===== config.mk =====
export PLATFORM = asap7
export DESIGN_NAME = control_sequencer
export DESIGN_NICKNAME = d
export VERILOG_FILES = /design/src/rtl/control_sequencer.sv
export SDC_FILE = /design/constraint.sdc
export NUM_CORES = 1
export LEC_CHECK = 0
export BUFFER_PORTS_ARGS = -buffer_cell BUFx2_ASAP7_75t_R
export CAP_MARGIN = 10
export CORE_MARGIN = 1
export CORE_UTILIZATION = 32
export CORNER = WC
export DETAILED_ROUTE_END_ITERATION = 10
export HOLD_SLACK_MARGIN = 8.0
export PLACE_DENSITY = 0.6
export SETUP_SLACK_MARGIN = 50.0
export SLEW_MARGIN = 5
export SYNTH_ARGS = -nofsm -noshare
export SYNTH_HDL_FRONTEND = slang
export SYNTH_SLANG_ARGS = --single-unit

===== constraint.sdc =====
# times in ps, capacitances in fF
create_clock -name clock -period 500 [get_ports clock]
set_input_delay 25 -clock clock [delete_from_list [all_inputs] [get_ports clock]]
set_output_delay 25 -clock clock [all_outputs]
set_load 2 [all_outputs]

===== src/rtl/control_sequencer.sv =====
// control_sequencer
//   Moore step sequencer producing the datapath control strobes for
//   instruction fetch (with memory-ready wait) and register-format ALU
//   execution, with start/stop run control and a retired-instruction counter.
//
//   Optional feature macro: SEQ_ILLEGAL_TRAP_EN
//     defined   : an undefined opcode in T3 pulses `illegal` and parks in HALT
//                 until clear.
//     undefined : an undefined opcode is a NOP; `illegal` is tied to 0.
//
//   Ports
//     clock, clear         : rising-edge clock, synchronous active-high reset
//     start, stop          : run control (stop takes effect at an instruction boundary)
//     mem_rdy              : memory data valid during fetch (T1)
//     IR[31:0]             : instruction register fed back from the datapath
//     Rin[15:0], Rout[15:0]: one-hot general-register load / drive enables
//     PCout..Read          : datapath strobes
//     ADD..DIV             : ALU op selects
//     running              : high in T0..T6
//     illegal              : one-cycle pulse on an undefined opcode in T3
//     instr_count[CNT_W-1:0]: retired instructions (wraps)
//   All strobes are decoded combinationally from the state register and IR.
module control_sequencer #(
    parameter int unsigned CNT_W = 16
) (
    input  logic             clock,
    input  logic             clear,
    input  logic             start,
    input  logic             stop,
    input  logic             mem_rdy,
    input  logic [31:0]      IR,
    output logic [15:0]      Rin,
    output logic [15:0]      Rout,
    output logic             PCout,
    output logic             PCin,
    output logic             MARin,
    output logic             MDRin,
    output logic             MDRout,
    output logic             IRin,
    output logic             Yin,
    output logic             Zin,
    output logic             Zlowout,
    output logic             Zhighout,
    output logic             HIin,
    output logic             LOin,
    output logic             IncPC,
    output logic             Read,
    output logic             ADD,
    output logic             SUB,
    output logic             AND,
    output logic             OR,
    output logic             SHR,
    output logic             SHRA,
    output logic             SHL,
    output logic             ROR,
    output logic             ROL,
    output logic             NEG,
    output logic             NOT,
    output logic             MUL,
    output logic             DIV,
    output logic             running,
    output logic             illegal,
    output logic [CNT_W-1:0] instr_count
);

    localparam int unsigned NUM_OPS = 13;

    typedef enum logic [3:0] {
        S_IDLE = 4'd0,
        S_T0   = 4'd1,
        S_T1   = 4'd2,
        S_T2   = 4'd3,
        S_T3   = 4'd4,
        S_T4   = 4'd5,
        S_T5   = 4'd6,
        S_T6   = 4'd7
`ifdef SEQ_ILLEGAL_TRAP_EN
        ,
        S_HALT = 4'd8
`endif
    } state_t;

    state_t             state, state_nx;
    logic               stop_pending, stop_pending_nx;
    logic               retire;
    logic [NUM_OPS-1:0] alu_op;

    // IR field decode
    logic [4:0]         op;
    logic [15:0]        ra_oh, rb_oh, rc_oh;
    logic [NUM_OPS-1:0] op_dec;
    logic               is_bin, is_un, is_md;
    logic               unused_ir;

    assign op        = IR[31:27];
    assign ra_oh     = 16'(1) << IR[26:23];
    assign rb_oh     = 16'(1) << IR[22:19];
    assign rc_oh     = 16'(1) << IR[18:15];
    assign op_dec    = NUM_OPS'(1) << op;
    assign is_bin    = (op <= 5'd8);
    assign is_un     = (op == 5'd9) || (op == 5'd10);
    assign is_md     = (op == 5'd11) || (op == 5'd12);
    assign unused_ir = ^IR[14:0];

    assign running = (state != S_IDLE)
`ifdef SEQ_ILLEGAL_TRAP_EN
                     && (state != S_HALT)
`endif
                     ;

    assign {DIV, MUL, NOT, NEG, ROL, ROR, SHL, SHRA, SHR, OR, AND, SUB, ADD} = alu_op;

    // State, stop flag and retire counter
    always_ff @(posedge clock) begin
        if (clear) begin
            state        <= S_IDLE;
            stop_pending <= 1'b0;
            instr_count  <= '0;
        end else begin
            state        <= state_nx;
            stop_pending <= stop_pending_nx;
            if (retire) begin
                instr_count <= instr_count + CNT_W'(1);
            end
        end
    end

    // Next state and strobe decode
    always_comb begin
        state_nx = state;
        retire   = 1'b0;
        Rin      = '0;
        Rout     = '0;
        PCout    = 1'b0;
        PCin     = 1'b0;
        MARin    = 1'b0;
        MDRin    = 1'b0;
        MDRout   = 1'b0;
        IRin     = 1'b0;
        Yin      = 1'b0;
        Zin      = 1'b0;
        Zlowout  = 1'b0;
        Zhighout = 1'b0;
        HIin     = 1'b0;
        LOin     = 1'b0;
        IncPC    = 1'b0;
        Read     = 1'b0;
        alu_op   = '0;
        illegal  = 1'b0;

        case (state)
            S_IDLE: begin
                if (start && !stop) begin
                    state_nx = S_T0;
                end
            end
            S_T0: begin
                PCout    = 1'b1;
                MARin    = 1'b1;
                IncPC    = 1'b1;
                Zin      = 1'b1;
                state_nx = S_T1;
            end
            S_T1: begin
                // Re-loading PC from unchanged Z while waiting is harmless
                Zlowout = 1'b1;
                PCin    = 1'b1;
                Read    = 1'b1;
                MDRin   = 1'b1;
                if (mem_rdy) begin
                    state_nx = S_T2;
                end
            end
            S_T2: begin
                MDRout   = 1'b1;
                IRin     = 1'b1;
                state_nx = S_T3;
            end
            S_T3: begin
                if (is_bin) begin
                    Rout     = rb_oh;
                    Yin      = 1'b1;
                    state_nx = S_T4;
                end else if (is_un) begin
                    Rout     = rb_oh;
                    alu_op   = op_dec;
                    Zin      = 1'b1;
                    state_nx = S_T4;
                end else if (is_md) begin
                    Rout     = ra_oh;
                    Yin      = 1'b1;
                    state_nx = S_T4;
                end else begin
`ifdef SEQ_ILLEGAL_TRAP_EN
                    illegal  = 1'b1;
                    state_nx = S_HALT;
`else
                    // Undefined opcode behaves as a NOP
                    state_nx = (stop_pending || stop) ? S_IDLE : S_T0;
`endif
                end
            end
            S_T4: begin
                if (is_un) begin
                    Zlowout = 1'b1;
                    Rin     = ra_oh;
                    retire  = 1'b1;
                end else if (is_md) begin
                    Rout     = rb_oh;
                    alu_op   = op_dec;
                    Zin      = 1'b1;
                    state_nx = S_T5;
                end else begin
                    Rout     = rc_oh;
                    alu_op   = op_dec;
                    Zin      = 1'b1;
                    state_nx = S_T5;
                end
            end
            S_T5: begin
                Zlowout = 1'b1;
                if (is_md) begin
                    LOin     = 1'b1;
                    state_nx = S_T6;
                end else begin
                    Rin    = ra_oh;
                    retire = 1'b1;
                end
            end
            S_T6: begin
                Zhighout = 1'b1;
                HIin     = 1'b1;
                retire   = 1'b1;
            end
`ifdef SEQ_ILLEGAL_TRAP_EN
            S_HALT: begin
                state_nx = S_HALT;
            end
`endif
            default: begin
                state_nx = S_IDLE;
            end
        endcase

        if (retire) begin
            state_nx = (stop_pending || stop) ? S_IDLE : S_T0;
        end

        // Pending stop is consumed on entry to IDLE
        if (state_nx == S_IDLE) begin
            stop_pending_nx = 1'b0;
        end else if (running && stop) begin
            stop_pending_nx = 1'b1;
        end else begin
            stop_pending_nx = stop_pending;
        end
    end

endmodule

==> results of run 1 <==
[sequential cells by signal, summed over array words and instances (netlist names)]
signal and cells:
instr_count 16, stop_pending 1, state 3
[power by group]
part	leakage, nW	switching [mW]	internal (mW)
sequential	50.8	0.000349	0.0375
clock	3.89	0.0120	0.00556
combinational	757	0.0178	0.0137
total	811	0.0302	0.0567
[kinds of logic (layout without fill, tap and decap cells)]
| group | Yosys count | in the layout |
|---|---|---|
| flip-flops | 20 | 20 |
| other | 1 | 1 |
| AND/OR/NAND/NOR | 176 | 178 |
| adder cells (fa/ha/maj) | 1 | 1 |
| AO/OA/AOI/OAI | 75 | 76 |
| buffers and inverters | 72 | 190 |
| XOR/XNOR | 4 | 4 |
[metrics by stage]
step	utilization (%)	hold WS, ps
floorplan	-	16.3
CTS	44.1	8.88
global route	45.3	16.6
detailed placement	39.9	53.3
finish	45.3	16.6
global placement	39.9	53.0
[area by class of cell]
cell class / count / area [sq um] / area share, %
tie cells: 1 / 0.0437 / 0.0903
clock inverters: 1 / 0.0729 / 0.151
repair buffers: 147 / 12.3 / 25.4
multi-input cells: 259 / 26.0 / 53.6
well taps: 76 / 2.22 / 4.58
clock buffers: 3 / 0.219 / 0.452
flip-flops and latches: 20 / 5.85 / 12.1
inverters: 39 / 1.74 / 3.58
[layout by cell type, fill, tap and decap left out, drive strengths merged, types with 5 or more instances in the layout]
cell      n
OA21      6
OR4       6
BUF     150
INV      40
AOI21     5
OR3      14
OAI21     6
AND2     21
OR2       9
AND4     19
AND3     61
DFFHQN   20
AO22     16
NOR2     23
AO21     38
NAND2    21
[worst max-delay path by stage]
stage / from / endpoint / cells after the start
after CTS: state[0]$_SDFF_PP0_ / Rin[15] / 7
after global routing: state[1]$_SDFF_PP0_ / Rout[0] / 7
after detailed placement: IR[27] / instr_count[12]$_SDFFE_PP0P_ / 8
after global placement: IR[27] / instr_count[12]$_SDFFE_PP0P_ / 8
after floorplan: instr_count[0]$_SDFFE_PP0P_ / instr_count[12]$_SDFFE_PP0P_ / 6
final: state[0]$_SDFF_PP0_ / Rin[15] / 7
[layer usage]
layer	part of all wire [%]	track usage [%]	up-vias	wire length (microns)
M5	4.5	1.79	0	45
M6	0	0	0	0
M1	-	-	1450	-
M7	0	0	-	0
M4	9.8	2.67	54	98
M3	46	14.6	211	460
M2	39	17.5	1853	393
[repair_timing]
item | in CTS | in global routing
hold buffers | 3 | 1
setup endpoints to repair | 44 | 52
cloned | 2 | 1
endpoints found under the hold margin | 3 | 1
pin swaps | 19 | 14
resized for setup | 58 | 16
setup buffers | 25 | 8
[worst max-delay path: stages, from the launching register on]
cell and delay, ps:
DFFHQNx1 103, BUFx6f 41, BUFx6f 26, OR3x1 45, AOI21x1 34, AND3x2 55
AND3x1 39, BUFx3 29
==> impl_metrics.py, run 1 <==
metrics = {
    "run_status": {
        "status": "finished, final reports clean",
    },
    "finish": {
        "areaGrowthSynthToFinish_pct": 37.4,
        "final_nets": 508,
        "fillers": 597,
        "insertedDiodeCount": 0,
        "drive_gt1_share_pct": 46.0,
        "final_area_sq_um": 48.4,
        "final_cell_count_no_fill": 546,
    },
    "power_and_ir_drop": {
        "cellLeakagePower_nw": 811,
        "pwr_density_cell_mw_per_mm2": 1810,
        "ir_drop_mv": 1.22,
        "total_power_uw": 87.7,
    },
    "run": {
        "maxCapViolations": 0,
    },
    "detailed_routing": {
        "drc": 0,
        "post_drt_wl_per_cell_microns": 1.83,
        "drt-total-wl_microns": 997,
        "drt_iter0_markers": 114,
        "vias_per_cell": 6.53,
        "num_vias": 3568,
        "first_pass_iters": 3,
        "ant_nets": 0,
    },
    "global_route": {
        "grt_max_degree": 21,
        "grt_pass1_wl_mm": 1.54,
        "overflow": 0,
        "grt_pass1_vias": 3290,
        "grt_use_total_pct": 7.53,
    },
    "timing": {
        "relSlewSlack_pct": 39.6,
        "max_freq_ghz": 2.13,
        "period_share_pct": 94.0,
        "finalSetupTns_ps": 0,
        "setup_ws_ps": 30.2,
        "worst_pin_slew_ps": 193,
        "fin_crit_ps": 470,
        "hold_viol_final": 0,
        "final-max-slew-violation-count": 0,
        "skew_ps": 7.75,
        "rsz0062_at_grt": "yes",
        "setup_viol": 0,
    },
    "cts": {
        "cts_tree": "built",
        "root_buffer": "BUFx2",
        "clk_pin_slew_worst_paths_ps": 54,
        "cts-buffers-inserted": 3,
        "clk_path_buf_depth": 2,
        "htreeDepth": 1,
        "clock_latency_ps": 71,
        "cts.sinks": 20,
    },
    "hold_path": {
        "min_path_type": "input pin to flip-flop",
        "hp-start": "start",
        "hold_path_end": "state[0]$_SDFF_PP0_",
        "hold_depth": 4,
    },
    "place": {
        "placed_area_sq_um": 42.7,
        "port-buffer-count": 97,
        "dp.final_hpwl_microns": 732,
        "gp_congestion": 0.606,
        "dp_slack_ps": 35.9,
        "post-place-cells": 502,
    },
    "logic_synthesis": {
        "synth-simple-area-share_pct": 45.5,
        "synth-warning-count": 1,
        "syn_inst": 349,
        "synth_comb_area_leader": "simple AND/OR/NAND/NOR gates",
        "synth_area_sq_um": 35.3,
        "syn-num-nets": 386,
        "yosys.area_share.adder_pct": 0.372,
        "async_flop_share_pct": 0,
        "synth_area_leaders": "DFFHQNx1 (17%), AND3x1 (15%), AO21x1 (9.4%)",
        "synthXorXnorAreaFrac_pct": 1.94,
        "ys_types": 33,
        "synth_top_area_cell": "DFFHQNx1",
        "synth_flop_cell": "DFFHQNx1",
        "synth-compound-area-share_pct": 22.5,
        "yosysTopAreaCellShare_pct": 16.5,
        "avgSynthCellArea_sq_um": 0.101,
        "seq_area_frac_synth_pct": 16.5,
        "ys_ff_latch": 20,
        "ys_top_cells_by_count": "AND3x1 (59), INVx1 (39), AO21x1 (38)",
        "yosysMostFrequentCell": "AND3x1",
    },
    "worst_setup_path": {
        "startpoint_type": "flip-flop",
        "cp.arrival_ps": 445,
        "reg2reg_slack_ps": 52,
        "crit_path_end_kind": "output port",
        "timing.rr.start": "state[1]$_SDFF_PP0_",
        "cp.required_ps": 475,
        "path_class": "flip-flop to output port",
        "crit_fanout": 4,
        "ff2ff_path_depth": 9,
        "reg2reg_to": "instr_count[2]$_SDFFE_PP0P_",
    },
    "floorplanning": {
        "boundaryPins": 114,
        "row_count": 38,
        "die-area_sq_um": 156,
        "core_sq_um": 107,
        "die_w_microns": 12.5,
        "fp.dieH_microns": 12.5,
        "initial_utilization_pct": 33.0,
    },
}
No activity file was read; power rests on OpenSTA's default activity.
==> run 2: changes to the inputs <==
--- a/config.mk
+++ b/config.mk
@@ -13,7 +13,7 @@
 export DETAILED_ROUTE_END_ITERATION = 10
 export HOLD_SLACK_MARGIN = 8.0
 export PLACE_DENSITY = 0.6
-export SETUP_SLACK_MARGIN = 50.0
+export SETUP_SLACK_MARGIN = 15.0
 export SLEW_MARGIN = 5
 export SYNTH_ARGS = -nofsm -noshare
 export SYNTH_HDL_FRONTEND = slang
==> run 2 against run 1 <==
Against the previous run: sequential cell count stayed put; routed wire length down 2.0%; sequential power about the same; first-iteration DRC count decreased by 36%; count of clock-buffer cells in the layout up 1; cell area down 5.6%; critical path type unchanged.
==> impl_metrics.py, run 2 (same netlist as run 1, synthesis figures left out) <==
metrics = {
    "run_status": {
        "status": "finished, final reports clean",
    },
    "detailed_routing": {
        "drt_iter0_markers": 73,
        "num_vias": 3591,
        "drt-total-wl_microns": 977,
        "vias_per_cell": 6.75,
        "post_drt_wl_per_cell_microns": 1.84,
        "ant_nets": 0,
        "drc": 0,
        "first_pass_iters": 3,
    },
    "floorplanning": {
        "fp.dieH_microns": 12.5,
        "row_count": 38,
        "initial_utilization_pct": 33.0,
        "core_sq_um": 107,
        "die-area_sq_um": 156,
        "boundaryPins": 114,
        "die_w_microns": 12.5,
    },
    "worst_setup_path": {
        "crit_fanout": 5,
        "timing.rr.start": "state[0]$_SDFF_PP0_",
        "crit_top_cell": "NAND2x2",
        "startpoint_type": "flip-flop",
        "cp.depth": 7,
        "path_class": "flip-flop to output port",
        "cp-endpoint": "SHRA",
        "reg2reg_to": "instr_count[14]$_SDFFE_PP0P_",
        "crit_path_end_kind": "output port",
        "cp.arrival_ps": 457,
        "slowest_stage": "DFFHQNx1",
        "path_buf_inv": 2,
        "crit_chain": "BUFx3 -> NAND2x2 -> OR3x2 -> NAND2x2 -> AND3x2 -> AND3x1 -> BUFx2",
        "max_stage_delay_ps": 100,
        "ff2ff_path_depth": 7,
        "cpLargestDelayFamily": "simple AND/OR/NAND/NOR gates",
        "cp-startpoint": "state[1]$_SDFF_PP0_",
        "cp.required_ps": 475,
        "reg2reg_slack_ps": 29,
    },
    "cts": {
        "cts_tree": "built",
        "clock_latency_ps": 69,
        "root_buffer": "BUFx2",
        "clk_pin_slew_worst_paths_ps": 52,
        "cts-buffers-inserted": 3,
        "clk_path_buf_depth": 2,
        "htreeDepth": 1,
        "cts.sinks": 20,
    },
    "power_and_ir_drop": {
        "seqPwrFrac_pct": 43.8,
        "total_power_uw": 86.7,
        "p_int_uw": 57.0,
        "switching_share_pct": 33.5,
        "p_comb_share_pct": 34.2,
        "cellLeakagePower_nw": 710,
        "pwr_density_cell_mw_per_mm2": 1900,
        "switchingPower_uw": 29.0,
        "ir_drop_mv": 1.51,
        "pwr-share-clk_pct": 22.0,
    },
    "timing": {
        "fin_crit_ps": 482,
        "worst_pin_slew_ps": 195,
        "rsz0062_at_grt": "yes",
        "finalSetupTns_ps": 0,
        "setup_ws_ps": 17.9,
        "setup_viol": 0,
        "hold_viol_final": 0,
        "whs_ps": 13.7,
        "skew_ps": 6.32,
        "relSlewSlack_pct": 39.1,
        "final-max-slew-violation-count": 0,
        "period_share_pct": 96.4,
        "max_freq_ghz": 2.07,
    },
    "finish": {
        "final_common_cell": "BUFx2",
        "insertedDiodeCount": 0,
        "top_register": "instr_count",
        "layout_common_cells": "BUFx2 (124), AND3x1 (57), INVx1 (38)",
        "drive_gt1_share_pct": 42.1,
        "final_area_sq_um": 45.7,
        "reg.largest.list": "instr_count x16, state x3, stop_pending x1",
        "post-route-util_pct": 42.8,
        "final_nets": 494,
        "largest_reg_flops": 16,
        "areaGrowthSynthToFinish_pct": 29.7,
        "final_cell_count_no_fill": 532,
    },
    "global_route": {
        "overflow": 0,
        "grt_max_degree": 21,
        "grt_pass1_vias": 3213,
        "grt_pass1_wl_mm": 1.46,
        "grt_use_total_pct": 7.04,
    },
    "place": {
        "port-buffer-count": 97,
        "dp.final_hpwl_microns": 731,
        "post-place-cells": 501,
        "dp_slack_ps": 30.3,
        "gp_congestion": 0.554,
        "placed_area_sq_um": 42.5,
    },
    "run": {
        "maxCapViolations": 0,
    },
    "hold_path": {
        "min_path_type": "input pin to flip-flop",
    },
}
==> run 2: cell types whose count changed in the layout (fill, tap and decap cells not counted), sizes merged <==
cell and change:
INV -1, OA21 -1, BUF -12
==> run 2: worst min path at each step <==
stage | slack (ps) | startpoint | cells past startpoint | endpoint
CTS | 12 | stop | 4 | stop_pending$_SDFFE_PP0P_
floorplan | 16 | clear | 1 | state[0]$_SDFF_PP0_
global route | 10 | clear | 4 | state[2]$_SDFF_PP0_
detailed placement | 55 | clear | 2 | state[0]$_SDFF_PP0_
global placement | 54 | clear | 2 | state[0]$_SDFF_PP0_
finish | 14 | clear | 4 | state[2]$_SDFF_PP0_
==> run 2: power by group through the flow <==
stage	logic, mW	clock network (mW)	registers, mW
floorplan	0.0225	0	0.0393
global placement	0.0268	0	0.0398
detailed placement	0.0268	0	0.0398
CTS	0.0284	0.0197	0.0379
global route	0.0311	0.0207	0.0380
finish	0.0297	0.0191	0.0380
==> run 2: repair_timing <==
item                                   in CTS  in global routing
hold buffers                                3                  0
cloned                                      0                  3
pin swaps                                   5                 11
setup buffers                              10                 11
resized for setup                           4                 22
setup endpoints to repair                  35                 39
endpoints found under the hold margin       3                  0
==> run 2: worst min-delay path: cells and delay by family <==
kind / cells / cell delay (ps)
AOI/OAI and AO/OA: 1 / 29
buffers and inverters: 2 / 46
and+or+nand+nor: 1 / 13
==> run 2: metal layers <==
metal | share of wire, % | wire, microns | GRT usage, %
M4 | 9.4 | 92 | 2.72
M6 | 0 | 0 | 0
M5 | 5.4 | 53 | 2.19
M7 | 0 | 0 | 0
M2 | 39 | 382 | 17.0
M3 | 46 | 447 | 12.6
==> run 2: layout make-up <==
type	instances	area (sq um)
Fill cell	598	61.2
Sequential cell	20	5.85
Tie cell	1	0.0437
Inverter	39	1.72
Multi-Input combinational cell	258	25.4
Tap cell	76	2.22
Clock buffer	4	0.335
Timing Repair Buffer	134	10.1
==> run 3: changes to the inputs <==
--- a/config.mk
+++ b/config.mk
@@ -7,7 +7,7 @@
 export LEC_CHECK = 0
 export BUFFER_PORTS_ARGS = -buffer_cell BUFx2_ASAP7_75t_R
 export CAP_MARGIN = 10
-export CORE_MARGIN = 1
+export CORE_MARGIN = 1.5
 export CORE_UTILIZATION = 32
 export CORNER = WC
 export DETAILED_ROUTE_END_ITERATION = 10
==> run 3 against run 2 <==
Against the previous run: via count fell by 3.6%; routed wire length rose by 2.5%; combinational power about the same; register-to-register slack worse by 3 ps; die area is 17% higher; total power is 0.34% lower; sequential power hardly changed; non-clock buffer count down 9.
==> impl_metrics.py, run 3 (same netlist as run 1, synthesis figures left out) <==
metrics = {
    "timing": {
        "max_freq_ghz": 2.07,
        "skew_ps": 5.83,
        "whs_ps": 15.0,
        "hold_viol_final": 0,
        "final-max-slew-violation-count": 0,
        "fin_crit_ps": 483,
        "finalSetupTns_ps": 0,
        "period_share_pct": 96.7,
        "setup_viol": 0,
        "relSlewSlack_pct": 41.1,
        "rsz0062_at_grt": "yes",
        "worst_pin_slew_ps": 188,
    },
    "finish": {
        "largest_reg_flops": 16,
        "post-route-util_pct": 42.2,
        "top_register": "instr_count",
        "reg.largest.list": "instr_count x16, state x3, stop_pending x1",
        "final_area_sq_um": 45.4,
        "final_common_cell": "BUFx2",
        "final_nets": 485,
        "drive_gt1_share_pct": 41.4,
        "insertedDiodeCount": 0,
        "areaGrowthSynthToFinish_pct": 28.8,
        "layout_common_cells": "BUFx2 (108), AND3x1 (56), INVx1 (37), AO21x1 (37), NOR2x1 (22)",
    },
    "run": {
        "maxCapViolations": 0,
    },
    "cts": {
        "cts_tree": "built",
        "cts-buffers-inserted": 3,
        "clk_pin_slew_worst_paths_ps": 53,
        "clk_path_buf_depth": 2,
        "htreeDepth": 1,
        "root_buffer": "BUFx2",
        "clock_latency_ps": 68,
        "cts.sinks": 20,
    },
    "detailed_routing": {
        "top_layer": "M5",
        "wl_m4_microns": 96,
        "m3_length_microns": 458,
        "drt-total-wl_mm": 1.00,
        "vias_per_cell": 6.62,
        "drt_iter0_markers": 66,
        "drc": 0,
        "first_pass_iters": 2,
        "num_vias": 3463,
        "wl_m2_microns": 400,
        "ant_nets": 0,
        "post_drt_wl_per_cell_microns": 1.91,
    },
    "global_route": {
        "overflow": 0,
        "grt_pass1_wl_mm": 1.53,
        "grt_max_degree": 21,
        "grt_pass1_vias": 3147,
        "grt_use_total_pct": 6.26,
    },
    "floorplanning": {
        "boundaryPins": 114,
        "row_count": 38,
        "fp.dieH_microns": 13.5,
        "die-area_sq_um": 182,
        "core_sq_um": 107,
        "initial_utilization_pct": 32.8,
        "die_w_microns": 13.5,
    },
    "worst_setup_path": {
        "crit_path_end_kind": "output port",
        "crit_fanout": 8,
        "path_class": "flip-flop to output port",
        "cp.required_ps": 475,
        "startpoint_type": "flip-flop",
        "cp.arrival_ps": 458,
    },
    "run_status": {
        "status": "finished, final reports clean",
    },
    "power_and_ir_drop": {
        "total_power_uw": 86.5,
        "cellLeakagePower_nw": 707,
        "pwr_density_cell_mw_per_mm2": 1900,
        "p_int_uw": 57.0,
        "p_comb_share_pct": 34.3,
        "ir_drop_mv": 1.39,
        "pwr-share-clk_pct": 21.9,
        "seqPwrFrac_pct": 43.9,
        "switchingPower_uw": 28.7,
        "switching_share_pct": 33.2,
    },
    "place": {
        "dp.final_hpwl_microns": 780,
        "gp_congestion": 0.566,
        "placed_area_sq_um": 42.6,
        "port-buffer-count": 97,
    },
    "hold_path": {
        "min_path_type": "input pin to flip-flop",
    },
}
run 3: path summary, 6_finish.rpt:
path,start,end,slack (ps),cells after the start
worst min register to register,instr_count[14]$_SDFFE_PP0P_,instr_count[14]$_SDFFE_PP0P_,84,1
worst max register to register,state[0]$_SDFF_PP0_,state[0]$_SDFF_PP0_,26,10
worst max-delay path,state[0]$_SDFF_PP0_,Rout[8],17,7
worst min-delay path,stop,stop_pending$_SDFFE_PP0P_,15,4
run 3: stage by stage:
step           instances  setup WS, ps
2_1_floorplan        349          46.3
3_3_place_gp         500          34.2
3_5_place_dp         500          33.0
4_1_cts              520          15.1
5_1_grt              523          2.61
6_report             523          16.5
run 3: layout make-up:
cell class                      instances  area [sq um]
Clock buffer                            4         0.335
Fill cell                             595          62.1
Inverter                               39          1.74
Multi-Input combinational cell        258          25.6
Sequential cell                        20          5.83
Tap cell                               76          2.22
Tie cell                                1        0.0437
Timing Repair Buffer                  125          9.64
run 3: timing repair:
action / in CTS / in global routing
pin swaps: 7 / 11
hold buffers: 3 / 0
setup endpoints to repair: 35 / 29
setup buffers: 12 / 4
hold endpoints to repair: 3 / 0
cloned: 2 / 0
resized for setup: 13 / 18
run 3: worst max-delay path, cell delays in order (launching register included):
cell	delay, ps
DFFHQNx1	113
BUFx3	44
NAND2x2	17
OR3x1	43
AO21x2	58
NAND2x2	39
AO22x1	44
BUFx3	30
run 3: power by group through the flow:
stage | combinational [mW] | sequential [mW] | clock (mW)
floorplan | 0.0225 | 0.0393 | 0
global placement | 0.0267 | 0.0398 | 0
detailed placement | 0.0268 | 0.0398 | 0
CTS | 0.0290 | 0.0379 | 0.0192
global route | 0.0311 | 0.0380 | 0.0203
finish | 0.0296 | 0.0379 | 0.0189
run 3: routing by layer:
metal / GRT usage (%) / vias up
M2: 14.4 / 1784
M3: 12.2 / 220
M1: - / 1402
M5: 1.55 / 0
M6: 0 / 0
M4: 2.19 / 57
M7: 0 / -
